==> config.mk <==
export PLATFORM = ihp-sg13g2
export DESIGN_NAME = multicycle_control_fsm
export DESIGN_NICKNAME = d
export VERILOG_FILES = /design/src/rtl/multicycle_control_fsm.sv
export SDC_FILE = /design/constraint.sdc
export NUM_CORES = 1
export LEC_CHECK = 0
export BUFFER_PORTS_ARGS = -buffer_cell sg13g2_buf_2
export CORE_UTILIZATION = 28
export CTS_BUF_LIST = sg13g2_buf_2
export CTS_CLUSTER_DIAMETER = 120
export DETAILED_ROUTE_END_ITERATION = 10
export PLACE_DENSITY_LB_ADDON = 0.1
export SETUP_SLACK_MARGIN = 0.1
export SLEW_MARGIN = 30
export SYNTH_ARGS = -nofsm -noshare
export SYNTH_HDL_FRONTEND = slang
export SYNTH_SLANG_ARGS = --single-unit
==> constraint.sdc <==
create_clock -name clk -period 1.25 [get_ports clk]
set_input_delay 0.125 -clock clk [delete_from_list [all_inputs] [get_ports clk]]
set_output_delay 0.125 -clock clk [all_outputs]
set_load 0.03 [all_outputs]
==> src/rtl/multicycle_control_fsm.sv <==
// Sequencing controller for the multicycle RV32I core.
// Steps fetch/decode/execute/memory/writeback and drives datapath controls.
//
// Ports:
//   clk, reset         core clock, synchronous active-high reset
//   op, funct3         opcode and funct3 fields of the IR
//   zero, lt, ltu      ALU flags used for branch resolution
//   mem_ready          memory access completes this cycle
//   pc_write, ir_write, mem_write, reg_write   datapath write enables
//   adr_src, alu_src_a, alu_src_b, alu_op,
//   result_src, imm_src                         datapath mux selects
//   state              current state (debug)
//   illegal_instr      one-cycle pulse on unknown op / branch funct3
module multicycle_control_fsm #(
    parameter bit MEM_WAIT_EN = 1'b1
) (
    input  logic       clk,
    input  logic       reset,
    input  logic [6:0] op,
    input  logic [2:0] funct3,
    input  logic       zero,
    input  logic       lt,
    input  logic       ltu,
    input  logic       mem_ready,
    output logic       pc_write,
    output logic       ir_write,
    output logic       adr_src,
    output logic       mem_write,
    output logic       reg_write,
    output logic [1:0] alu_src_a,
    output logic [1:0] alu_src_b,
    output logic [1:0] alu_op,
    output logic [1:0] result_src,
    output logic [2:0] imm_src,
    output logic [3:0] state,
    output logic       illegal_instr
);

    typedef enum logic [3:0] {
        S_FETCH    = 4'd0,
        S_DECODE   = 4'd1,
        S_MEMADR   = 4'd2,
        S_MEMREAD  = 4'd3,
        S_MEMWB    = 4'd4,
        S_MEMWRITE = 4'd5,
        S_EXECR    = 4'd6,
        S_EXECI    = 4'd7,
        S_ALUWB    = 4'd8,
        S_BRANCH   = 4'd9,
        S_JAL      = 4'd10,
        S_JALR     = 4'd11,
        S_LINK     = 4'd12,
        S_LUI      = 4'd13
    } state_e;

    localparam logic [6:0] OP_LOAD   = 7'b0000011;
    localparam logic [6:0] OP_STORE  = 7'b0100011;
    localparam logic [6:0] OP_RTYPE  = 7'b0110011;
    localparam logic [6:0] OP_ITYPE  = 7'b0010011;
    localparam logic [6:0] OP_BRANCH = 7'b1100011;
    localparam logic [6:0] OP_JAL    = 7'b1101111;
    localparam logic [6:0] OP_JALR   = 7'b1100111;
    localparam logic [6:0] OP_LUI    = 7'b0110111;
    localparam logic [6:0] OP_AUIPC  = 7'b0010111;

    state_e state_q;
    state_e state_d;

    logic ready;
    logic taken;
    logic br_bad;

    assign ready = MEM_WAIT_EN ? mem_ready : 1'b1;
    assign state = state_q;

    always_ff @(posedge clk) begin
        if (reset) begin
            state_q <= S_FETCH;
        end else begin
            state_q <= state_d;
        end
    end

    // Branch condition; 010/011 are not defined branch encodings.
    always_comb begin
        taken  = 1'b0;
        br_bad = 1'b0;
        case (funct3)
            3'b000:  taken = zero;
            3'b001:  taken = ~zero;
            3'b100:  taken = lt;
            3'b101:  taken = ~lt;
            3'b110:  taken = ltu;
            3'b111:  taken = ~ltu;
            default: br_bad = 1'b1;
        endcase
    end

    always_comb begin
        case (op)
            OP_LOAD, OP_ITYPE, OP_JALR: imm_src = 3'b000;
            OP_STORE:                   imm_src = 3'b001;
            OP_BRANCH:                  imm_src = 3'b010;
            OP_JAL:                     imm_src = 3'b011;
            OP_LUI, OP_AUIPC:           imm_src = 3'b100;
            default:                    imm_src = 3'b000;
        endcase
    end

    always_comb begin
        state_d       = S_FETCH;
        pc_write      = 1'b0;
        ir_write      = 1'b0;
        adr_src       = 1'b0;
        mem_write     = 1'b0;
        reg_write     = 1'b0;
        alu_src_a     = 2'b00;
        alu_src_b     = 2'b00;
        alu_op        = 2'b00;
        result_src    = 2'b00;
        illegal_instr = 1'b0;
        case (state_q)
            S_FETCH: begin
                alu_src_b  = 2'b10;
                result_src = 2'b10;
                if (ready) begin
                    ir_write = 1'b1;
                    pc_write = 1'b1;
                    state_d  = S_DECODE;
                end else begin
                    state_d  = S_FETCH;
                end
            end
            S_DECODE: begin
                // ALUOut <= OldPC + imm, reused as branch/JAL target
                alu_src_a = 2'b01;
                alu_src_b = 2'b01;
                case (op)
                    OP_LOAD, OP_STORE: state_d = S_MEMADR;
                    OP_RTYPE:          state_d = S_EXECR;
                    OP_ITYPE:          state_d = S_EXECI;
                    OP_BRANCH:         state_d = S_BRANCH;
                    OP_JAL:            state_d = S_JAL;
                    OP_JALR:           state_d = S_JALR;
                    OP_LUI:            state_d = S_LUI;
                    OP_AUIPC:          state_d = S_ALUWB;
                    default: begin
                        illegal_instr = 1'b1;
                        state_d       = S_FETCH;
                    end
                endcase
            end
            S_MEMADR: begin
                alu_src_a = 2'b10;
                alu_src_b = 2'b01;
                state_d   = (op == OP_LOAD) ? S_MEMREAD : S_MEMWRITE;
            end
            S_MEMREAD: begin
                adr_src = 1'b1;
                state_d = ready ? S_MEMWB : S_MEMREAD;
            end
            S_MEMWB: begin
                result_src = 2'b01;
                reg_write  = 1'b1;
            end
            S_MEMWRITE: begin
                adr_src   = 1'b1;
                mem_write = 1'b1;
                state_d   = ready ? S_FETCH : S_MEMWRITE;
            end
            S_EXECR: begin
                alu_src_a = 2'b10;
                alu_op    = 2'b10;
                state_d   = S_ALUWB;
            end
            S_EXECI: begin
                alu_src_a = 2'b10;
                alu_src_b = 2'b01;
                alu_op    = 2'b10;
                state_d   = S_ALUWB;
            end
            S_LUI: begin
                alu_src_a = 2'b11;
                alu_src_b = 2'b01;
                state_d   = S_ALUWB;
            end
            S_ALUWB: begin
                reg_write = 1'b1;
            end
            S_BRANCH: begin
                alu_src_a     = 2'b10;
                alu_op        = 2'b01;
                pc_write      = taken;
                illegal_instr = br_bad;
            end
            S_JAL: begin
                pc_write = 1'b1;
                state_d  = S_LINK;
            end
            S_JALR: begin
                alu_src_a  = 2'b10;
                alu_src_b  = 2'b01;
                result_src = 2'b10;
                pc_write   = 1'b1;
                state_d    = S_LINK;
            end
            S_LINK: begin
                // rd <= OldPC + 4
                alu_src_a  = 2'b01;
                alu_src_b  = 2'b10;
                result_src = 2'b10;
                reg_write  = 1'b1;
            end
            default: begin
                state_d = S_FETCH;
            end
        endcase
        if (reset) begin
            pc_write      = 1'b0;
            ir_write      = 1'b0;
            mem_write     = 1'b0;
            reg_write     = 1'b0;
            illegal_instr = 1'b0;
            state_d       = S_FETCH;
        end
    end

endmodule

# [After elaboration in Yosys (flattened, before gate mapping)]
# Index checks and enable logic that the tools add are counted.
[word_totals] out_inout_bits=21 reg_bits=4 elab_cells=73
[classes] muxes=26 eq_ne=27 reduce_logical=16 bitwise=3
[op_table] op="$pmux W4 S8" count=1
[op_table] op="$pmux W4 S7" count=1
[op_table] op="$eq A4 B4 Y1 const B" count=6
[op_table] op="$eq A7 B6 Y1 const B" count=3
[op_table] op="$eq A7 B7 Y1 const B" count=3
[op_table] op="$eq A4 B3 Y1 const B" count=4
[op_table] op="$eq A7 B5 Y1 const B" count=2
[op_table] op="$reduce_or A2 Y1" count=7
[op_table] op="$mux W1" count=13
[op_table] op="$eq A3 B3 Y1 const B" count=4
[op_table] op="$pmux W2 S2" count=3
[op_table] op="$pmux W3 S4" count=1
[op_table] op="$reduce_or A5 Y1" count=2
[op_table] op="$mux W3" count=3
[op_table] op="$reduce_or A3 Y1" count=3
[op_table] op="$reduce_or A9 Y1" count=1
[op_table] op="$eq A4 B2 Y1 const B" count=2
[op_table] op="$eq A7 B2 Y1 const B" count=1
[op_table] op="$pmux W1 S6" count=1
[op_table] op="$pmux W2 S3" count=1
[op_table] op="$reduce_or A6 Y1" count=1
[op_table] op="$eq A4 B1 Y1 const B" count=1
[op_table] op="$logic_not A4 Y1" count=1
[op_table] op="$eq A3 B1 Y1 const B" count=1
[op_table] op="4 further kinds" count=6

# [Longest topological paths before layout]
# Gate-level depths: netlist of run 1.
[depth] word_depth=5 ltp_mapped=5

# [Worst setup path after synthesis of run 1]
# No wires, ideal clock.
[synth_path] kind="flip-flop to output port" startpoint="reg state_q[3] (netlist: state[3])" endpoint="out result_src[1]" arrival_ns=0.974 setup_slack_ns=0.151 required_ns=1.125 n_path_buf=0 stages_incl_launch_ff=5 cell_sequence="dfrbpq_1 > nand2b_1 > nand2_1 > nor2b_1 > nand2b_1"
[synth_via] elab_chain_cells=3
[synth_lines] item="start, declared" line_no="66" source="state_e state_q;"
[synth_lines] item="start signal, assigned" line_no="80" source="state_q <= state_d;"
[synth_lines] item="$eq A4 B4 Y1 / $logic_not A4 Y1 (equally long branches)" line_no="122" source="case (state_q)"
[synth_lines] item="$reduce_or A3 Y1 (no source line)"
[synth_lines] item="$pmux W2 S2 *" line_no="122"
[synth_lines] item="end, declared" line_no="33" source="output logic [1:0] result_src,"
# Every way passes the cells marked *; elsewhere a longest branch is shown, timed or not.

# [Final worst setup path of run 1]
# Ends and elaborated chain as after synthesis.

==> results of run 1 <==
## tightest hold or removal path, delay by kind of cell
family / cells / cell delay (ns)
AND/OR/NAND/NOR: 1 / 0.04
AO/OA/AOI/OAI: 1 / 0.03
buffers and inverters: 2 / 0.14
## layer usage
layer   track usage, %  wire (um)  vias up
Metal5               0          0        -
Metal4               0         99        0
Metal3            7.16       1600       19
Metal2            13.7       2000      429
Metal1               -          -      505
## metrics by stage
| step | hold WS [ns] | util (%) | worst slack [ns] |
|---|---|---|---|
| 3_3_place_gp | 0.370 | 38.9 | 0.222 |
| 2_1_floorplan | 0.240 | - | 0.151 |
| 6_report | 0.231 | 40.4 | 0.160 |
| 4_1_cts | 0.225 | 39.6 | 0.108 |
| 5_1_grt | 0.232 | 40.4 | 0.0699 |
| 3_5_place_dp | 0.372 | 38.9 | 0.232 |
## layout by cell type, fill, tap and decap left out, types with 3 or more instances in the layout
cell type / count
a21oi_1: 10
a22oi_1: 3
buf_1: 12
buf_2: 42
dfrbpq_1: 4
inv_1: 8
nand2_1: 8
nand2b_1: 6
nand3_1: 4
nand3b_1: 5
nor2_1: 10
nor2b_1: 6
nor3_1: 7
nor4_1: 4
o21ai_1: 13
tiehi: 4
xor2_1: 4
## final cells by class
| cell class | instances | area (um^2) |
|---|---|---|
| Timing Repair Buffer | 52 | 455 |
| Sequential cell | 4 | 196 |
| Multi-Input combinational cell | 97 | 982 |
| Clock buffer | 3 | 27.2 |
| Tie cell | 4 | 29.0 |
| Fill cell | 304 | 2550 |
| Inverter | 8 | 43.5 |
## path summary, 6_finish.rpt
path                               start  slack, ns             to  cells past startpoint
worst max register to register  state[3]       0.27       state[2]                      5
worst min register to register  state[0]       0.39       state[1]                      2
worst max-delay path            state[3]       0.16  result_src[1]                      5
worst min-delay path               reset       0.23       state[1]                      4
## timing repair
action / CTS / global route
cloned: 0 / 0
pin swaps: 0 / 0
gates resized for setup: 1 / 7
setup buffers: 0 / 0
endpoints found under the setup margin: 1 / 6
## power groups by stage
stage / logic (uW) / registers (uW) / clock network, uW
after floorplan: 69.9 / 182 / 0
after global placement: 119 / 179 / 0
after detailed placement: 120 / 180 / 0
after CTS: 121 / 178 / 85.8
after global routing: 133 / 178 / 92.0
final: 121 / 178 / 83.7
## kinds of logic (layout without fill, tap and decap cells)
group | after synthesis | in the layout | share of synthesized area (%)
XOR/XNOR | 6 | 6 | 6.86
other | 1 | 4 | 0.571
flip-flops | 4 | 4 | 15.4
buffers and inverters | 14 | 63 | 8.86
AO/OA/AOI/OAI | 27 | 27 | 20.0
AND/OR/NAND/NOR | 63 | 63 | 46.9
multiplexers | 1 | 1 | 1.43
==> results.json, run 1 <==
{
  "grt_pass1_vias": 978,
  "ys_ff_latch": 4,
  "hpwl_um": 3140,
  "drt_iter0_markers": 43,
  "overflow": 0,
  "antenna_found_initial": 0,
  "required_ns": 1.12,
  "start_util_pct": 29.6,
  "power_frac_comb_pct": 31.6,
  "netlist_instances": 116,
  "power.leakage_uw": 0.163,
  "cts_buffers": 3,
  "power.total_uw": 383,
  "path_buf_inv": 2,
  "num-nets-final": 186,
  "drt-total-wl_um": 3700,
  "ant_nets": 0,
  "critPathArrivalTime_ns": 0.97,
  "die_w_um": 102,
  "tns_ns": 0,
  "cts_buffer_depth": 2,
  "largest_reg_flops": 4,
  "grt_max_degree": 9,
  "grt_pass1_wl_um": 5900,
  "power_density_mw_per_mm2": 221,
  "cts_sinks": 4,
  "ctsHoldBuffers": 0,
  "crit_fanout": 5,
  "min_period_over_period_pct": 87.2,
  "avgViaCountPerCell": 5.67,
  "intPower_uw": 274,
  "hold_class": "primary input to flip-flop",
  "clk_pin_slew_worst_paths_ns": 0.04,
  "tightest_slew_ns": 0.175,
  "drive_above_1_share_pct": 29.8,
  "hold_viol": 0,
  "outcome": "complete, no violations",
  "worstSetupPathType": "flip-flop to primary output",
  "switching_share_pct": 28.4,
  "ys_seq_area_share_pct": 15.4,
  "wl_per_cell_um": 22.0,
  "cap_violations": 0,
  "power.switching_uw": 109,
  "dpl.cell_count": 165,
  "fin_skew_ns": 0.00631,
  "slowest_stage": "dfrbpq_1",
  "max_slew_margin_pct": 93.0,
  "finalNonFillerCells": 168,
  "root_buffer": "buf_2",
  "die_h_um": 102,
  "seqPwrFrac_pct": 46.5,
  "pwr-share-clk_pct": 21.9,
  "synth_most_common_cell": "o21ai_1",
  "synth_top_area_share_pct": 15.4,
  "globalplace.congestion": 0.513,
  "cp_slowest_stage_delay_ns": 0.21,
  "synth_cell_types": 28,
  "design.core.area_mm2": 0.00429,
  "fin_area_mm2": 0.00173,
  "yosys-top-cells-count": "o21ai_1, nor2_1, a21oi_1",
  "rsz0062_at_grt": "yes",
  "ir_worst_vdd_mv": 1.26,
  "areaGrowthSynthToFinish_pct": 36.4,
  "yosys_warnings": 1,
  "clk-insertion-delay-late_ns": 0.14,
  "crit_chain": "nor2b_1 > buf_1 > nand3_1 > nand2b_1 > buf_2",
  "synth_top_area_cell": "dfrbpq_1",
  "tap_cells": 0,
  "synth_ff_type": "dfrbpq_1",
  "num_io_pins": 37,
  "synth_area_mm2": 0.00127,
  "io_buffers": 36,
  "n_antenna_cell": 0,
  "drv_fanout": 0,
  "cts_max_level": 1,
  "crit_path_start_kind": "flip-flop",
  "fmax_mhz": 917,
  "vias": 953,
  "min_period_ns": 1.09,
  "synthTopCellsByArea": "dfrbpq_1, o21ai_1, a21oi_1, nor2_1, nor3_1",
  "rows": 17,
  "dpl_cell_area_mm2": 0.00167,
  "finalMaxSlewViolations": 0,
  "dr.pass1.iters": 4,
  "critical_path.top_delay_family": "simple AND/OR/NAND/NOR gates",
  "die-area_mm2": 0.0105,
  "setup-violations-final": 0,
  "crit_path_end_kind": "primary output",
  "cts_tree": "done",
  "drc": 0,
  "synth.avg_cell_area_um2": 10.9,
  "grtUsageTotal_pct": 4.98
}
Note: power is estimated with default switching activity, not from simulation.
==> inputs of run 2 (changes only) <==
--- a/config.mk
+++ b/config.mk
@@ -11,7 +11,7 @@
 export CTS_CLUSTER_DIAMETER = 120
 export DETAILED_ROUTE_END_ITERATION = 10
 export PLACE_DENSITY_LB_ADDON = 0.1
-export SETUP_SLACK_MARGIN = 0.1
+export SETUP_SLACK_MARGIN = 0.4
 export SLEW_MARGIN = 30
 export SYNTH_ARGS = -nofsm -noshare
 export SYNTH_HDL_FRONTEND = slang
==> results.json, run 2 (synthesized netlist as in run 1, its figures left out) <==
{
  "avgViaCountPerCell": 5.60,
  "setup-violations-final": 0,
  "io_buffers": 36,
  "tap_cells": 0,
  "r2r_slack_ns": 0.27,
  "finalMaxSlewViolations": 0,
  "drt_iter0_markers": 56,
  "die-area_mm2": 0.0105,
  "root_buffer": "buf_2",
  "globalplace.congestion": 0.509,
  "drc": 0,
  "largest_reg_flops": 4,
  "grt_pass1_wl_um": 6360,
  "tns_ns": 0,
  "worstSetupPathType": "flip-flop to primary output",
  "min_period_ns": 1.06,
  "clk-insertion-delay-late_ns": 0.14,
  "rr_startpoint": "state[2]",
  "drt-total-wl_um": 4300,
  "drv_fanout": 0,
  "crit_path_end_kind": "primary output",
  "ctsHoldBuffers": 0,
  "cts_sinks": 4,
  "holdPathEnd": "state[1]",
  "final_cell_mix": "buf_2, buf_8, buf_1",
  "ir_worst_vdd_mv": 5.04,
  "final_common_cell": "buf_2",
  "crit_fanout": 6,
  "required_ns": 1.12,
  "hold_viol": 0,
  "num_io_pins": 37,
  "cts_tree": "done",
  "worst_hold_path.num_cells": 4,
  "clk_pin_slew_worst_paths_ns": 0.04,
  "wl_per_cell_um": 22.9,
  "power.leakage_uw": 0.142,
  "worst_r2r_path_depth": 7,
  "vias": 1052,
  "cts_max_level": 1,
  "min_from": "op[4]",
  "areaGrowthSynthToFinish_pct": 79.6,
  "dp_slack_ns": 0.274,
  "die_w_um": 102,
  "dr.pass1.iters": 6,
  "final.setup.worst_slack_ns": 0.193,
  "power_density_mw_per_mm2": 189,
  "grt_max_degree": 9,
  "antenna_found_initial": 0,
  "drive_above_1_share_pct": 46.3,
  "max_slew_margin_pct": 93.3,
  "design.core.area_mm2": 0.00429,
  "n_antenna_cell": 0,
  "hold_class": "primary input to flip-flop",
  "start_util_pct": 29.6,
  "outcome": "complete, no violations",
  "tightest_slew_ns": 0.168,
  "fmax_mhz": 946,
  "fin_area_mm2": 0.00228,
  "cap_violations": 0,
  "final_util_pct": 53.2,
  "rows": 17,
  "die_h_um": 102,
  "dpl_cell_area_mm2": 0.00170,
  "grtUsageTotal_pct": 5.40,
  "fin_skew_ns": 0.00614,
  "r2r_end": "state[0]",
  "num-nets-final": 206,
  "overflow": 0,
  "ant_nets": 0,
  "grt_pass1_vias": 1014,
  "crit_path_start_kind": "flip-flop",
  "hpwl_um": 3100,
  "critPathArrivalTime_ns": 0.93,
  "cts_buffer_depth": 2,
  "min_period_over_period_pct": 84.5,
  "rsz0062_at_grt": "yes",
  "cts_buffers": 3
}
[run 2: repair_timing]
| action | CTS | global route |
|---|---|---|
| pin swaps | 13 | 13 |
| setup buffers | 14 | 11 |
| setup endpoints to repair | 18 | 21 |
| gates resized for setup | 39 | 17 |
[run 2: power by group]
group | switching [uW] | internal (uW)
registers | 3.10 | 177
clock network | 37.7 | 46.9
logic | 81.6 | 83.5
total | 122 | 308
[run 2: cell type report]
cell class | count | area [um^2]
clock buffers | 3 | 27.2
multi-input cells | 97 | 1070
tie cells | 4 | 29.0
inverters | 8 | 45.4
repair buffers | 72 | 904
flip-flops and latches | 4 | 203
fillers | 268 | 2010
[run 2: per-layer routing]
metal   up-vias  wire length (um)  global-route usage [%]
Metal2      484              2540                    15.4
Metal3       20              1670                    7.30
Metal4        0                86                       0
Metal1      548                 -                       -
Metal5        -                 0                       0
[run 2: critical path: stages (launching register included)]
cell      delay (ns)
dfrbpq_2        0.23
buf_8           0.09
nand2b_1        0.08
nand2_2         0.05
buf_2           0.08
nor2b_2         0.03
nand2b_1        0.11
buf_8           0.10
[run 2: worst max-delay path by stage]
stage	start	endpoint	slack [ns]	depth (start not counted)
2_1_floorplan	state[3]	result_src[1]	0.34	4
4_1_cts	state[2]	illegal_instr	0.22	6
5_1_grt	state[2]	result_src[1]	0.12	6
3_5_place_dp	state[3]	alu_src_b[0]	0.27	6
6_report	state[2]	result_src[1]	0.19	7
3_3_place_gp	state[0]	pc_write	0.27	5
[run 2: through the flow]
stage	std cells	hold WS (ns)	power (uW)
floorplan	119	0.240	261
global placement	160	0.366	303
detailed placement	160	0.383	304
CTS	177	0.245	407
global route	188	0.273	448
finish	188	0.244	430
==> inputs of run 3 (changes only) <==
==> constraint.sdc (replaced) <==
create_clock -name clk -period 0.9 [get_ports clk]
set_input_delay 0.09 -clock clk [delete_from_list [all_inputs] [get_ports clk]]
set_output_delay 0.09 -clock clk [all_outputs]
set_load 0.03 [all_outputs]
==> results.json, run 3 (synthesized netlist as in run 1, its figures left out) <==
{
  "required_ns": 0.81,
  "hold_viol": 0,
  "min_period_over_period_pct": 106,
  "n_fill_cell": 228,
  "num_io_pins": 37,
  "start_util_pct": 29.6,
  "design.core.area_mm2": 0.00429,
  "finalMaxSlewViolations": 0,
  "max_slew_margin_pct": 93.4,
  "finalNonFillerCells": 200,
  "crit_chain": "buf_8 > buf_8 > xnor2_1 > nor3_2 > buf_8",
  "dpl.cell_count": 171,
  "register_area_um2": 203,
  "final_common_cell": "buf_2",
  "globalplace.congestion": 0.498,
  "grt_max_degree": 8,
  "min_period_ns": 0.954,
  "critPathArrivalTime_ns": 0.86,
  "drc": 0,
  "largest_reg_flops": 4,
  "grt_pass1_vias": 1072,
  "dr.pass1.iters": 4,
  "cts_sinks": 4,
  "final_cell_mix": "buf_2, buf_8, buf_1",
  "drv_fanout": 0,
  "die_w_um": 102,
  "cp_common_cell": "buf_8",
  "die-area_mm2": 0.0105,
  "violations": "negative setup slack",
  "n_antenna_cell": 0,
  "path_buf_inv": 3,
  "globalRoutemetal3Util_pct": 8.36,
  "num-nets-final": 218,
  "crit_path_end_kind": "primary output",
  "overflow": 0,
  "ir_worst_vdd_mv": 1.65,
  "cts_buffers": 3,
  "root_buffer": "buf_2",
  "cp_slowest_stage_delay_ns": 0.22,
  "rsz0062_at_grt": "yes",
  "switching_share_pct": 26.2,
  "power.switching_uw": 165,
  "hpwl_um": 3210,
  "areaGrowthSynthToFinish_pct": 114,
  "slowest_stage": "dfrbpq_2",
  "gr-usage-metal4_pct": 0,
  "cap_violations": 0,
  "power.leakage_uw": 0.128,
  "pwr-share-clk_pct": 17.3,
  "final.setup.worst_slack_ns": -0.0541,
  "grt_busiest_layer": "Metal2",
  "whs_ns": 0.187,
  "io_buffers": 36,
  "cts_max_level": 1,
  "outcome": "finished, violations left",
  "seqPwrFrac_pct": 39.8,
  "cts_tree": "done",
  "worstSetupPathType": "flip-flop to primary output",
  "ant_nets": 0,
  "antenna_found_initial": 0,
  "clk-insertion-delay-late_ns": 0.13,
  "fin_skew_ns": 0.000280,
  "tightest_slew_ns": 0.166,
  "power_frac_comb_pct": 43.0,
  "dp_slack_ns": 0.00745,
  "grt_pass1_wl_um": 6760,
  "die_h_um": 102,
  "drt-total-wl_um": 4380,
  "vias": 1084,
  "critical_path.top_delay_family": "buffers and inverters",
  "grt_use_metal2_pct": 15.7,
  "rows": 17,
  "crit_fanout": 6,
  "fmax_mhz": 1050,
  "tns_ns": -0.328,
  "intPower_uw": 466,
  "wl_per_cell_um": 21.9,
  "cts_buffer_depth": 2,
  "power_density_mw_per_mm2": 232,
  "multi_input_area_mm2": 0.00111,
  "drt_iter0_markers": 80,
  "tap_cells": 0,
  "clk_pin_slew_worst_paths_ns": 0.03,
  "hold_class": "primary input to flip-flop",
  "drive_above_1_share_pct": 52.5,
  "grtUsageTotal_pct": 5.76,
  "setup-violations-final": 10,
  "power.total_uw": 631,
  "crit_path_start_kind": "flip-flop",
  "avgViaCountPerCell": 5.42
}
## run 3: changes by cell type in the layout (fill, tap and decap cells not counted), sizes merged
| cell | previous run | this run |
|---|---|---|
| buf | 75 | 87 |
## run 3: repair_timing
action,4_1_cts,5_1_grt
setup buffers,18,8
pin swaps,21,9
resized for setup,64,26
setup endpoints to repair,25,25
hold buffers,0,0
## run 3: layer usage
layer   wire length, um  up-vias
Metal5                0        -
Metal4              144        0
Metal3             1770       27
Metal2             2470      484
Metal1                -      573
## run 3: power groups by stage
| stage | clock [uW] | combinational [uW] | sequential (uW) |
|---|---|---|---|
| finish | 109 | 271 | 251 |
| global route | 124 | 290 | 251 |
| CTS | 111 | 259 | 251 |
| detailed placement | 0 | 178 | 252 |
| global placement | 0 | 177 | 252 |
| floorplan | 0 | 110 | 255 |
## run 3: cell type report
class / count / share of cell area [%]
sequential: 4 / 7.46
timing repair buffer: 84 / 47.6
multi-input combinational: 97 / 40.9
tie: 4 / 1.07
inverter: 8 / 2.00
clock buffer: 3 / 0.999
## run 3: tightest hold or removal path, stage by stage
cell	delay (ns)
buf_16	0.05
inv_1	0.04
o21ai_1	0.05
a21oi_2	0.06
## run 3: worst paths after layout
check	from	end	slack (ns)	cells past startpoint
worst max-delay path	state[2]	adr_src	-0.05	5
worst min-delay path	op[4]	state[1]	0.19	4
worst max register to register	state[0]	state[0]	-0.01	5
worst min register to register	state[0]	state[1]	0.46	3
## run 3: per-stage QoR
step	area (um^2)	utilization (%)
floorplan	1460	-
global placement	1810	42.2
detailed placement	1810	42.2
CTS	2510	58.5
global route	2720	63.5
finish	2720	63.5
